==> config.mk <==
export PLATFORM = asap7
export DESIGN_NAME = frame_sequencer
export DESIGN_NICKNAME = d
export VERILOG_FILES = /design/src/rtl/frame_sequencer.sv
export SDC_FILE = /design/constraint.sdc
export NUM_CORES = 1
export LEC_CHECK = 0
export ABC_AREA = 0
export BUFFER_PORTS_ARGS = -buffer_cell BUFx2_ASAP7_75t_R
export CAP_MARGIN = 30
export CORE_MARGIN = 2
export CORE_UTILIZATION = 57
export CORNER = BC
export DETAILED_ROUTE_END_ITERATION = 8
export GPL_TIMING_DRIVEN = 0
export PLACE_DENSITY = 0.79
export SLEW_MARGIN = 10
export SYNTH_ARGS = -nofsm -noshare
export SYNTH_HDL_FRONTEND = slang
export SYNTH_SLANG_ARGS = --single-unit
==> constraint.sdc <==
# times in ps, capacitances in fF
create_clock -name clk -period 210 [get_ports clk]
set_input_delay 31.5 -clock clk [delete_from_list [all_inputs] [get_ports clk]]
set_output_delay 31.5 -clock clk [all_outputs]
set_load 5 [all_outputs]
==> src/rtl/frame_sequencer.sv <==
// frame_sequencer: prescaled step sequencer emitting quarter/half-frame pulses.
// Define FRAME_IRQ_EN to build the frame-interrupt flag (irq tied low otherwise).
module frame_sequencer #(
    parameter int CLKRATE    = 1_790_000,
    parameter int STEPRATE   = 240,
    parameter int PRESCALE_W = 14
) (
    input  logic       clk,
    input  logic       rst_n,
    input  logic       mode_wr,
    input  logic       mode_5step,
    input  logic       irq_inhibit,
    input  logic       irq_ack,
    output logic       quarter_en,
    output logic       half_en,
    output logic [2:0] step,
    output logic       irq
);
    localparam int PRESCALE = CLKRATE / STEPRATE;
    localparam logic [PRESCALE_W-1:0] RELOAD = PRESCALE_W'(PRESCALE - 1);

    generate
        if (PRESCALE < 2 || PRESCALE > (1 << PRESCALE_W)) begin : g_bad_prescale
            $error("frame_sequencer: PRESCALE out of range");
        end
    endgenerate

    logic [PRESCALE_W-1:0] r_presc;
    logic [2:0]            r_step;
    logic                  r_mode;
    logic                  r_quarter;
    logic                  r_half;

    logic                  w_tick;
    logic [2:0]            w_step_nxt;
    logic                  w_q_sel;
    logic                  w_h_sel;

    assign w_tick = (r_presc == '0);

    always_comb begin
        w_step_nxt = r_step + 3'd1;
        w_q_sel    = 1'b0;
        w_h_sel    = 1'b0;
        if ((r_mode && r_step == 3'd4) || (!r_mode && r_step == 3'd3)) begin
            w_step_nxt = 3'd0;
        end
        // step 3 pulses only in 4-step mode, step 4 only exists in 5-step mode
        case (r_step)
            3'd0: begin
                w_q_sel = 1'b1;
            end
            3'd1: begin
                w_q_sel = 1'b1;
                w_h_sel = 1'b1;
            end
            3'd2: begin
                w_q_sel = 1'b1;
            end
            3'd3: begin
                w_q_sel = !r_mode;
                w_h_sel = !r_mode;
            end
            3'd4: begin
                w_q_sel = r_mode;
                w_h_sel = r_mode;
            end
            default: begin
                w_q_sel = 1'b0;
                w_h_sel = 1'b0;
            end
        endcase
    end

    always_ff @(posedge clk or negedge rst_n) begin
        if (!rst_n) begin
            r_presc   <= RELOAD;
            r_step    <= 3'd0;
            r_mode    <= 1'b0;
            r_quarter <= 1'b0;
            r_half    <= 1'b0;
        end else if (mode_wr) begin
            r_presc   <= RELOAD;
            r_step    <= 3'd0;
            r_mode    <= mode_5step;
            r_quarter <= mode_5step;
            r_half    <= mode_5step;
        end else begin
            r_presc   <= w_tick ? RELOAD : r_presc - 1'b1;
            r_quarter <= w_tick & w_q_sel;
            r_half    <= w_tick & w_h_sel;
            if (w_tick) begin
                r_step <= w_step_nxt;
            end
        end
    end

    assign quarter_en = r_quarter;
    assign half_en    = r_half;
    assign step       = r_step;

`ifdef FRAME_IRQ_EN
    logic r_inhibit;
    logic r_irq;
    logic w_irq_set;
    logic w_irq_clr;

    // a mode write discards a coincident tick, so it can never set the flag
    assign w_irq_set = w_tick && !mode_wr && !r_mode
                       && (r_step == 3'd3) && !r_inhibit;
    assign w_irq_clr = irq_ack || (mode_wr && irq_inhibit);

    always_ff @(posedge clk or negedge rst_n) begin
        if (!rst_n) begin
            r_inhibit <= 1'b0;
            r_irq     <= 1'b0;
        end else begin
            if (mode_wr) begin
                r_inhibit <= irq_inhibit;
            end
            if (w_irq_set) begin
                r_irq <= 1'b1;
            end else if (w_irq_clr) begin
                r_irq <= 1'b0;
            end
        end
    end

    assign irq = r_irq;
`else
    logic w_unused;

    assign w_unused = irq_ack ^ irq_inhibit;
    assign irq      = 1'b0;
`endif

endmodule

## Word level (Yosys, flattened, before mapping)

Cells that the tools add are included.

| storage, ports and cells | value |
|---|---|
| latch bits | 0 |
| register bits after elaboration | 20 |
| bits in writable memories | 0 |
| output and inout port bits | 6 |
| word-level logic and storage cells | 30 |
| bits in read-only memories | 0 |
| input port bits | 6 |
| memories kept | 0 |

| operators by class | value |
|---|---|
| eq/ne operators | 4 |
| add/subtract/negate cells | 2 |
| div/mod/pow operators | 0 |
| multipliers | 0 |
| magnitude comparators | 0 |
| bitwise operators | 2 |
| shifts and indexed selects | 0 |
| muxes and demuxes | 9 |
| reduce and logical (&&, ||, !) cells | 8 |

Operator list:

| operator | number |
|---|---|
| $mux W14 | 2 |
| $logic_not A14 Y1 | 1 |
| $sub A14 B1 Y14 const B | 1 |
| $mux W3 | 3 |
| $eq A3 B2 Y1 const B | 2 |
| $pmux W1 S3 | 2 |
| $add A3 B1 Y3 const B | 1 |
| $eq A3 B1 Y1 const B | 1 |
| $eq A3 B3 Y1 const B | 1 |
| $logic_not A3 Y1 | 1 |
| $reduce_or A3 Y1 | 1 |
| $and A1 B1 Y1 | 2 |
| $logic_and A1 B1 Y1 | 2 |
| $mux W1 | 2 |
| $reduce_bool A2 Y1 | 1 |
| $logic_not A1 Y1 | 1 |
| $logic_or A1 B1 Y1 | 1 |

## Depth between registers and ports, before layout

Gate-level depths: netlist of run 1.

| depth | value |
|---|---|
| depth in word-level cells | 6 |
| depth in mapped cells | 5 |

## Least setup slack after synthesis of run 1

Ideal clock, no wire load.

| timing path | value |
|---|---|
| kind | reg2reg |
| from | reg r_presc[1] |
| to | reg r_step[2], in the netlist step[2] |
| data arrival time | 172.6 ps |
| clock period less this slack | 187.5 ps |
| cell stages (with the launch flop) | 6 |
| setup slack | 22.5 ps |
| library setup time | 15.0 ps |
| buffers on the path | 0 |
| required time | 195.0 ps |
| cell sequence | DFFASRHQNx1 AND5x2 AND4x2 AND2x2 AO21x1 AO32x1 |

| on the way | value |
|---|---|
| longest elaborated chain between the ends | 2 |

Ends and longest elaborated chain:

| element | RTL line | RTL |
|---|---|---|
| start, declared | 28 | `logic [PRESCALE_W-1:0] r_presc;` |
| start signal, assigned | 89 | `r_presc <= w_tick ? RELOAD : r_presc - 1'b1;` |
| $logic_not A14 Y1 | 39 | `assign w_tick = (r_presc == '0);` |
| $reduce_bool A2 Y1 (no line) | - |  |
| end signal, assigned | 93 | `r_step <= w_step_nxt;` |
| end, declared | 29 | `logic [2:0] r_step;` |

Every way passes these cells.
A chain may end at the register's enable or synchronous reset.

## Worst setup path after layout of run 1

| timing path | value |
|---|---|
| from | reg r_presc[0] |
| to | reg r_step[0], in the netlist step[0] |

The elaborated chain is that of the path after synthesis.

==> flow_summary.yaml, run 1 <==
floorplan:
  fp.dieW_um: 9.14
  die_h_um: 9.14
  core-area_um2: 24.7
  start_util_pct: 61.1
  ios: 12
  rows: 18
  dieArea_um2: 83.5
critical_path:
  critPathMaxFanout: 7
  start_kind: "flop"
  worstSetupPathType: "reg2reg"
  endpoint_kind: "flop"
  worstPathRequired_ps: 234
  arrival_ps: 223
power_and_ir_drop:
  power_density_mw_per_mm2: 13600
  p_seq_share_pct: 48.0
  switching_share_pct: 31.0
  power_frac_comb_pct: 16.9
  netSwitchingPower_mw: 0.0754
  p_int_mw: 0.168
  ir_drop_v: 0.00602
  p_clk_share_pct: 35.1
  p_leak_nw: 8.45
route:
  post_drt_via_cell_ratio: 5.86
  drc: 0
  drt_iter0_markers: 35
  dr_total_vias: 949
  ant_nets: 0
  wl_per_cell_um: 1.46
  drt-total-wl_um: 237
  firstDrtPassIters: 3
synth:
  synth_top_cell_by_area: "DFFASRHQNx1"
  synth_ff_type: "DFFASRHQNx1"
  postSynthCellCount: 95
  synth.area.top_cells: "DFFASRHQNx1 50%, OA21x2 5.4%, AO21x1 5.2%, AND2x2 4.6%, AND3x1 4.6%"
  async_flop_share_pct: 100
  synth_seq_cells: 20
  yosysTopAreaCellShare_pct: 50.3
  avgSynthCellArea_um2: 0.159
  ys_seq_area_share_pct: 50.3
  ys_types: 24
  netlist_area_um2: 15.1
  ys_warn_count: 1
timing:
  setup_viol: 0
  finalSetupTns_ps: 0
  rsz0062_at_grt: "false"
  max_freq_ghz: 5.03
  final.period_utilization_pct: 94.6
  max_slew.worst_pin.slew_ps: 70.8
  finClkSkew_ps: 3.14
  final.min_clock_period_ps: 199
  slew_headroom_pct: 77.9
  drv_slew: 0
  report.final.hold_viol_count: 0
run_status:
  outcome: "finished clean"
grt:
  grt_first_pass_wirelength_um: 388
  grt_pass1_vias: 855
  grt_max_degree: 21
  grt_usage_pct: 3.49
  overflow: 0
finish:
  syn_to_final_growth_pct: 19.0
  fin_cells: 162
  fin_util_pct: 72.6
  final_nets: 133
  final_cell_mix: "20 x DFFASRHQNx1, 20 x TIEHIx1, 13 x BUFx2"
  diodes: 0
  fillerInstances: 116
  drive_above_1_share_pct: 33.3
clock_tree:
  clk_latency_ps: 35
  root_buffer: "BUFx2"
  cts_buffers: 3
  cts.clk_slew.worst_paths_ps: 26
  cts_resized: 0
  cts.repair_timing.setup_buffer_count: 0
  cts_buffer_depth: 2
  cts_hold_buf: 0
  cts_tree: "done"
  htree_levels: 1
  clock_sinks: 20
placement:
  numPlacedInstances: 158
  io_buffers: 8
  gp_congestion: 0.486
  dpl.hpwl_um: 186
hold_path:
  hold_path_class: "in2async"
flow_run:
  drv_cap: 0
cell usage after synthesis (all sizes together), types with 2 or more instances:
| cell | number |
|---|---|
| AND2 | 8 |
| AND3 | 9 |
| AND4 | 2 |
| AND5 | 2 |
| AO21 | 9 |
| AOI21 | 4 |
| BUF | 2 |
| DFFASRHQN | 20 |
| INV | 7 |
| NAND2 | 5 |
| NOR2 | 6 |
| OA21 | 8 |
| XNOR2 | 2 |
| XOR2 | 4 |
worst max-delay path, cell delays in order, from the launching register on:
cell,delay (ps)
DFFASRHQNx1,59
AND5x2,37
AND4x2,36
AND2x2,23
AND3x1,20
AO21x1,13
final cells by class:
class / instances / area, µm² / area share, %
clock buffer: 4 / 0.394 / 2.20
tie: 21 / 0.919 / 5.13
tap: 36 / 1.05 / 5.86
sequential: 20 / 7.58 / 42.3
buffer: 2 / 0.146 / 0.814
inverter: 7 / 0.306 / 1.71
timing repair buffer: 8 / 0.583 / 3.25
multi-input combinational: 64 / 6.94 / 38.7
power by group through the flow:
stage	clock, mW	combinational (mW)	sequential (mW)
floorplan	0	0.0331	0.119
global placement	0	0.0404	0.120
detailed placement	0	0.0408	0.120
CTS	0.0850	0.0410	0.117
global route	0.0888	0.0428	0.117
finish	0.0855	0.0411	0.117
final timing paths:
path	startpoint	endpoint	slack, ps	depth (start not counted)
setup / recovery	r_presc[0]$_DFF_PN1_	step[0]$_DFFE_PN0P_	11	5
hold / removal	rst_n	r_presc[9]$_DFF_PN0_	2	1
setup reg to reg	r_presc[0]$_DFF_PN1_	step[0]$_DFFE_PN0P_	11	5
hold reg to reg	r_presc[13]$_DFF_PN0_	r_presc[13]$_DFF_PN0_	45	1
max in group asynchronous	rst_n	r_presc[0]$_DFF_PN1_	170	1
min in group clk	mode_wr	r_presc[13]$_DFF_PN0_	9	2
per-layer routing:
layer | GRT usage, % | wire, µm | vias up | part of all wire [%]
M1 | - | - | 361 | -
M3 | 7.18 | 122 | 53 | 51
M5 | 1.53 | 9 | 0 | 3.8
M2 | 7.29 | 87 | 524 | 37
M4 | 0.897 | 18 | 11 | 7.6
M7 | 0 | 0 | - | 0
M6 | 0 | 0 | 0 | 0
kinds of logic after synthesis:
logic type      synth area share (%)
flops                           50.3
compound gates                  15.4
buf+inv                         3.00
other cells                    0.581
xor+xnor                        6.39
simple gates                    24.3
registers in the layout, indices dropped and copies added, names as in the netlist:
signal,flops
step,3
r_presc,14
half_en,1
r_mode,1
quarter_en,1
per-stage QoR:
step	hold WS [ps]	instance area, µm²	setup slack [ps]	power (mW)
5_1_grt	2.67	17.9	7.17	0.249
2_1_floorplan	5.71	15.9	22.5	0.152
3_5_place_dp	42.8	17.5	12.9	0.161
4_1_cts	4.03	17.9	11.5	0.243
6_report	1.81	17.9	11.3	0.243
3_3_place_gp	42.3	17.5	14.7	0.160
(Power assumes the default switching activity.)
==> run 2: changes to the inputs <==
--- a/config.mk
+++ b/config.mk
@@ -6,12 +6,12 @@
 export NUM_CORES = 1
 export LEC_CHECK = 0
 export ABC_AREA = 0
-export BUFFER_PORTS_ARGS = -buffer_cell BUFx2_ASAP7_75t_R
 export CAP_MARGIN = 30
 export CORE_MARGIN = 2
-export CORE_UTILIZATION = 57
+export CORE_UTILIZATION = 61
 export CORNER = BC
 export DETAILED_ROUTE_END_ITERATION = 8
+export DONT_BUFFER_PORTS = 1
 export GPL_TIMING_DRIVEN = 0
 export PLACE_DENSITY = 0.79
 export SLEW_MARGIN = 10
==> run 2 against run 1 <==
Net effect: non-clock buffer count down 6; worst hold slack better by 0.46 ps; via count down 1.7%; critical path type unchanged; sequential power about the same; count of clock-buffer cells in the layout down 1; setup slack worse by 2.1 ps; core utilization up 4.2 points; final cell count down 4.9%; combinational power down 4%.
==> flow_summary.yaml, run 2 (synthesis results as in run 1) <==
run_status:
  outcome: "finished clean"
critical_path:
  crit_path_top_delay_cell: "DFFASRHQNx1"
  critical_path_buf_inv_count: 0
  cpPeakStageDelay_ps: 60
  critical-path-top-delay-family: "simple AND/OR/NAND/NOR gates"
  critPathMaxFanout: 7
  r2r_start: "r_presc[0]$_DFF_PN1_"
  worstSetupPathType: "reg2reg"
  start_kind: "flop"
  endpoint_kind: "flop"
  r2r_slack_ps: 9
  worst-r2r-cell-count: 5
  worstPathRequired_ps: 233
  arrival_ps: 224
  path_cells: "AND5x2 > AND4x2 > AND2x2 > AO21x1 > AO32x1"
  reg2reg_to: "step[2]$_DFFE_PN0P_"
finish:
  diodes: 0
  final_nets: 127
  largest_register_ffs: 14
  syn_to_final_growth_pct: 15.0
  top_register: "r_presc"
  fin_util_pct: 76.8
  drive_above_1_share_pct: 30.0
  final_cell_mix: "20 x DFFASRHQNx1, 20 x TIEHIx1, 9 x AO21x1"
floorplan:
  ios: 12
  die_h_um: 8.97
  dieArea_um2: 80.4
  core-area_um2: 22.6
  rows: 17
  fp.dieW_um: 8.97
  start_util_pct: 66.8
timing:
  slew_headroom_pct: 77.7
  finalSetupTns_ps: 0
  rsz0062_at_grt: "false"
  max_freq_ghz: 4.98
  setup_viol: 0
  final.period_utilization_pct: 95.6
  max_slew.worst_pin.slew_ps: 71.3
  drv_slew: 0
  report.final.hold_viol_count: 0
  finClkSkew_ps: 3.53
  final.min_clock_period_ps: 201
route:
  drc: 0
  ant_nets: 0
  wl_per_cell_um: 1.54
  dr_total_vias: 933
  drt_iter0_markers: 25
  firstDrtPassIters: 2
  post_drt_via_cell_ratio: 6.06
  drt-total-wl_um: 237
flow_run:
  drv_cap: 0
placement:
  io_buffers: 0
  gp_congestion: 0.505
  dpl.hpwl_um: 178
grt:
  grt_pass1_vias: 903
  overflow: 0
  grt_usage_pct: 3.91
  grt_max_degree: 21
  grt_first_pass_wirelength_um: 404
clock_tree:
  htree_levels: 1
  cts_buffer_depth: 2
  root_buffer: "BUFx2"
  cts_buffers: 3
  cts.clk_slew.worst_paths_ps: 25
  clk_latency_ps: 35
  clock_sinks: 20
  cts_resized: 0
  cts_tree: "done"
hold_path:
  hold_path_class: "in2async"
power_and_ir_drop:
  p_leak_nw: 8.00
  power_density_mw_per_mm2: 13000
  ir_drop_v: 0.00647
run 2: worst max-delay path by stage:
| stage | to | cells past startpoint | startpoint |
|---|---|---|---|
| 2_1_floorplan | step[2]$_DFFE_PN0P_ | 5 | r_presc[1]$_DFF_PN0_ |
| 3_3_place_gp | step[2]$_DFFE_PN0P_ | 5 | r_presc[0]$_DFF_PN1_ |
| 3_5_place_dp | step[2]$_DFFE_PN0P_ | 5 | r_presc[0]$_DFF_PN1_ |
| 4_1_cts | step[2]$_DFFE_PN0P_ | 5 | r_presc[0]$_DFF_PN1_ |
| 5_1_grt | step[2]$_DFFE_PN0P_ | 5 | r_presc[0]$_DFF_PN1_ |
| 6_report | step[2]$_DFFE_PN0P_ | 5 | r_presc[0]$_DFF_PN1_ |
run 2: cell type report:
cell class / count / area [µm²]
buffer: 2 / 0.146
clock buffer: 3 / 0.219
clock inverter: 1 / 0.0729
fill: 118 / 5.23
inverter: 7 / 0.306
multi-input combinational: 64 / 6.94
sequential: 20 / 7.58
tap: 34 / 0.991
tie: 21 / 0.919
timing repair buffer: 2 / 0.146
run 2: worst reg2reg max path, stage by stage, from the launching register on:
cell	delay, ps
DFFASRHQNx1	60
AND5x2	38
AND4x2	37
AND2x2	23
AO21x1	14
AO32x1	18
run 2: per-layer routing:
metal	GRT usage (%)	up-vias	routed length, µm
M5	1.36	0	7
M6	0	0	0
M4	1.71	10	23
M3	8.56	54	131
M2	7.29	520	74
M7	0	-	0
M1	-	349	-
run 2: per-stage QoR:
step	instance area, µm²	std cells	total power [mW]	setup slack [ps]	hold slack, ps
2_1_floorplan	15.9	114	0.152	22.5	5.71
3_3_place_gp	16.9	148	0.154	14.6	10.9
3_5_place_dp	16.9	148	0.155	13.0	12.0
4_1_cts	17.3	154	0.225	9.76	3.17
5_1_grt	17.3	154	0.232	6.18	2.14
6_report	17.3	154	0.224	9.19	2.28
run 2: repair_timing:
| action | CTS | global route |
|---|---|---|
| endpoints found under the setup margin | 0 | 0 |
| hold buffers | 2 | 0 |
| hold endpoints to repair | 23 | 0 |
| setup buffers | 0 | 0 |
run 2: power by group:
group	switching, mW	internal [mW]	leakage (nW)
clock	0.0458	0.0221	0.179
combinational	0.0211	0.0183	5.59
sequential	0.00904	0.108	2.23
==> run 3: changes to the inputs <==
--- a/config.mk
+++ b/config.mk
@@ -5,7 +5,6 @@
 export SDC_FILE = /design/constraint.sdc
 export NUM_CORES = 1
 export LEC_CHECK = 0
-export ABC_AREA = 0
 export CAP_MARGIN = 30
 export CORE_MARGIN = 2
 export CORE_UTILIZATION = 61
@@ -14,6 +13,7 @@
 export DONT_BUFFER_PORTS = 1
 export GPL_TIMING_DRIVEN = 0
 export PLACE_DENSITY = 0.79
+export REMOVE_ABC_BUFFERS = 1
 export SLEW_MARGIN = 10
 export SYNTH_ARGS = -nofsm -noshare
 export SYNTH_HDL_FRONTEND = slang
==> run 3 against run 2 <==
Net effect: count of clock-buffer cells in the layout increased by 1; non-clock buffer count fell by 2; clock skew up 0.050 ps.
==> flow_summary.yaml, run 3 (synthesis results as in run 1) <==
route:
  drc: 0
  drt-total-wl_um: 236
  drt_iter0_markers: 12
  wl_m3_um: 127
  ant_nets: 0
  post_drt_via_cell_ratio: 5.97
  wl_per_cell_um: 1.55
  wl_m4_um: 21
  dr_total_vias: 907
  wl_m2_um: 78
  firstDrtPassIters: 2
critical_path:
  r2r_slack_ps: 8
  endpoint_kind: "flop"
  worstPathRequired_ps: 233
  worstSetupPathType: "reg2reg"
  crit_path_end: "step[2]$_DFFE_PN0P_"
  r2r_start: "r_presc[0]$_DFF_PN1_"
  critPathMaxFanout: 7
  worst-r2r-cell-count: 5
  critPathLaunch: "r_presc[0]$_DFF_PN1_"
  arrival_ps: 225
  start_kind: "flop"
  reg2reg_to: "step[2]$_DFFE_PN0P_"
timing:
  max_slew.worst_pin.slew_ps: 72.8
  finClkSkew_ps: 3.58
  rsz0062_at_grt: "false"
  setup_slack_ps: 8.35
  slew_headroom_pct: 77.2
  setup_viol: 0
  final.period_utilization_pct: 96.0
  finalSetupTns_ps: 0
  report.final.hold_viol_count: 0
  max_freq_ghz: 4.96
  whs_ps: 3.00
  final.min_clock_period_ps: 202
  drv_slew: 0
placement:
  io_buffers: 0
  gp_congestion: 0.502
  dpl.hpwl_um: 173
  pre_cts_slack_ps: 13.0
clock_tree:
  root_buffer: "BUFx2"
  cts_buffers: 3
  cts_buffer_depth: 2
  cts_tree: "done"
  htree_levels: 1
  cts.repair_timing.setup_buffer_count: 0
  cts.clk_slew.worst_paths_ps: 24
  clock_sinks: 20
  clk_latency_ps: 35
finish:
  drive_above_1_share_pct: 28.8
  largest_register_ffs: 14
  fillerInstances: 122
  fin_util_pct: 76.6
  final_cell_mix: "20 x DFFASRHQNx1, 20 x TIEHIx1, 9 x AO21x1"
  regArea_um2: 7.58
  multi_input_area_um2: 6.94
  diodes: 0
  final_nets: 125
  top_register: "r_presc"
  syn_to_final_growth_pct: 14.7
hold_path:
  hold_path_class: "in2async"
power_and_ir_drop:
  ir_drop_v: 0.00513
  power_mw: 0.242
  power_density_mw_per_mm2: 14000
  p_leak_nw: 7.93
grt:
  grt_max_degree: 21
  grtUsagem2_pct: 7.53
  grt_usage_pct: 3.90
  grt_util_m3_pct: 8.21
  grtUsagem4_pct: 1.29
  top_usage_layer: "M3"
  grt_pass1_vias: 870
  grt_first_pass_wirelength_um: 395
  overflow: 0
floorplan:
  start_util_pct: 66.8
  die_h_um: 8.97
  dieArea_um2: 80.4
  fp.dieW_um: 8.97
  core-area_um2: 22.6
  ios: 12
  rows: 17
flow_run:
  drv_cap: 0
run_status:
  outcome: "finished clean"
run 3: cell count changes in the layout (fill, tap and decap cells not counted), sizes merged:
| cell | previous run | this run |
|---|---|---|
| BUF | 7 | 6 |
| INV | 8 | 7 |
run 3: cell type report:
cell class / count / area share, %
sequential: 20 / 43.9
multi-input combinational: 64 / 40.2
tap: 34 / 5.74
tie: 21 / 5.32
clock buffer: 4 / 2.28
inverter: 7 / 1.77
timing repair buffer: 2 / 0.844
run 3: layer usage:
layer  part of all wire [%]  vias to the layer above
M5                      3.4                        0
M6                        0                        0
M2                       33                      501
M7                        0                        -
M1                        -                      345
M4                      8.9                       11
M3                       54                       50
run 3: per-stage QoR:
step | area, µm² | std cells
2_1_floorplan | 15.7 | 112
3_3_place_gp | 16.7 | 146
3_5_place_dp | 16.7 | 146
4_1_cts | 17.3 | 152
5_1_grt | 17.3 | 152
6_report | 17.3 | 152
run 3: worst min path at each step:
stage	start	to	slack, ps	cells past startpoint
6_report	rst_n	r_presc[9]$_DFF_PN0_	3	1
2_1_floorplan	rst_n	r_presc[0]$_DFF_PN1_	6	0
3_3_place_gp	rst_n	r_presc[10]$_DFF_PN1_	12	0
3_5_place_dp	rst_n	r_presc[10]$_DFF_PN1_	13	0
5_1_grt	rst_n	r_mode$_DFFE_PN0P_	2	1
4_1_cts	rst_n	r_presc[13]$_DFF_PN0_	3	1
run 3: what timing repair did:
item                                    4_1_cts  5_1_grt
resized for setup                             0        0
hold endpoints to repair                     23        0
hold buffers                                  2        0
endpoints found under the setup margin        0        0
run 3: report_power, final:
group | internal [mW] | switching [mW]
Clock | 0.0408 | 0.0449
Sequential | 0.108 | 0.00907
Combinational | 0.0180 | 0.0212
run 3: critical path: stages (launching register included):
cell	delay, ps
DFFASRHQNx1	60
AND5x2	38
AND4x2	37
AND2x2	23
AO21x1	14
AO32x1	17
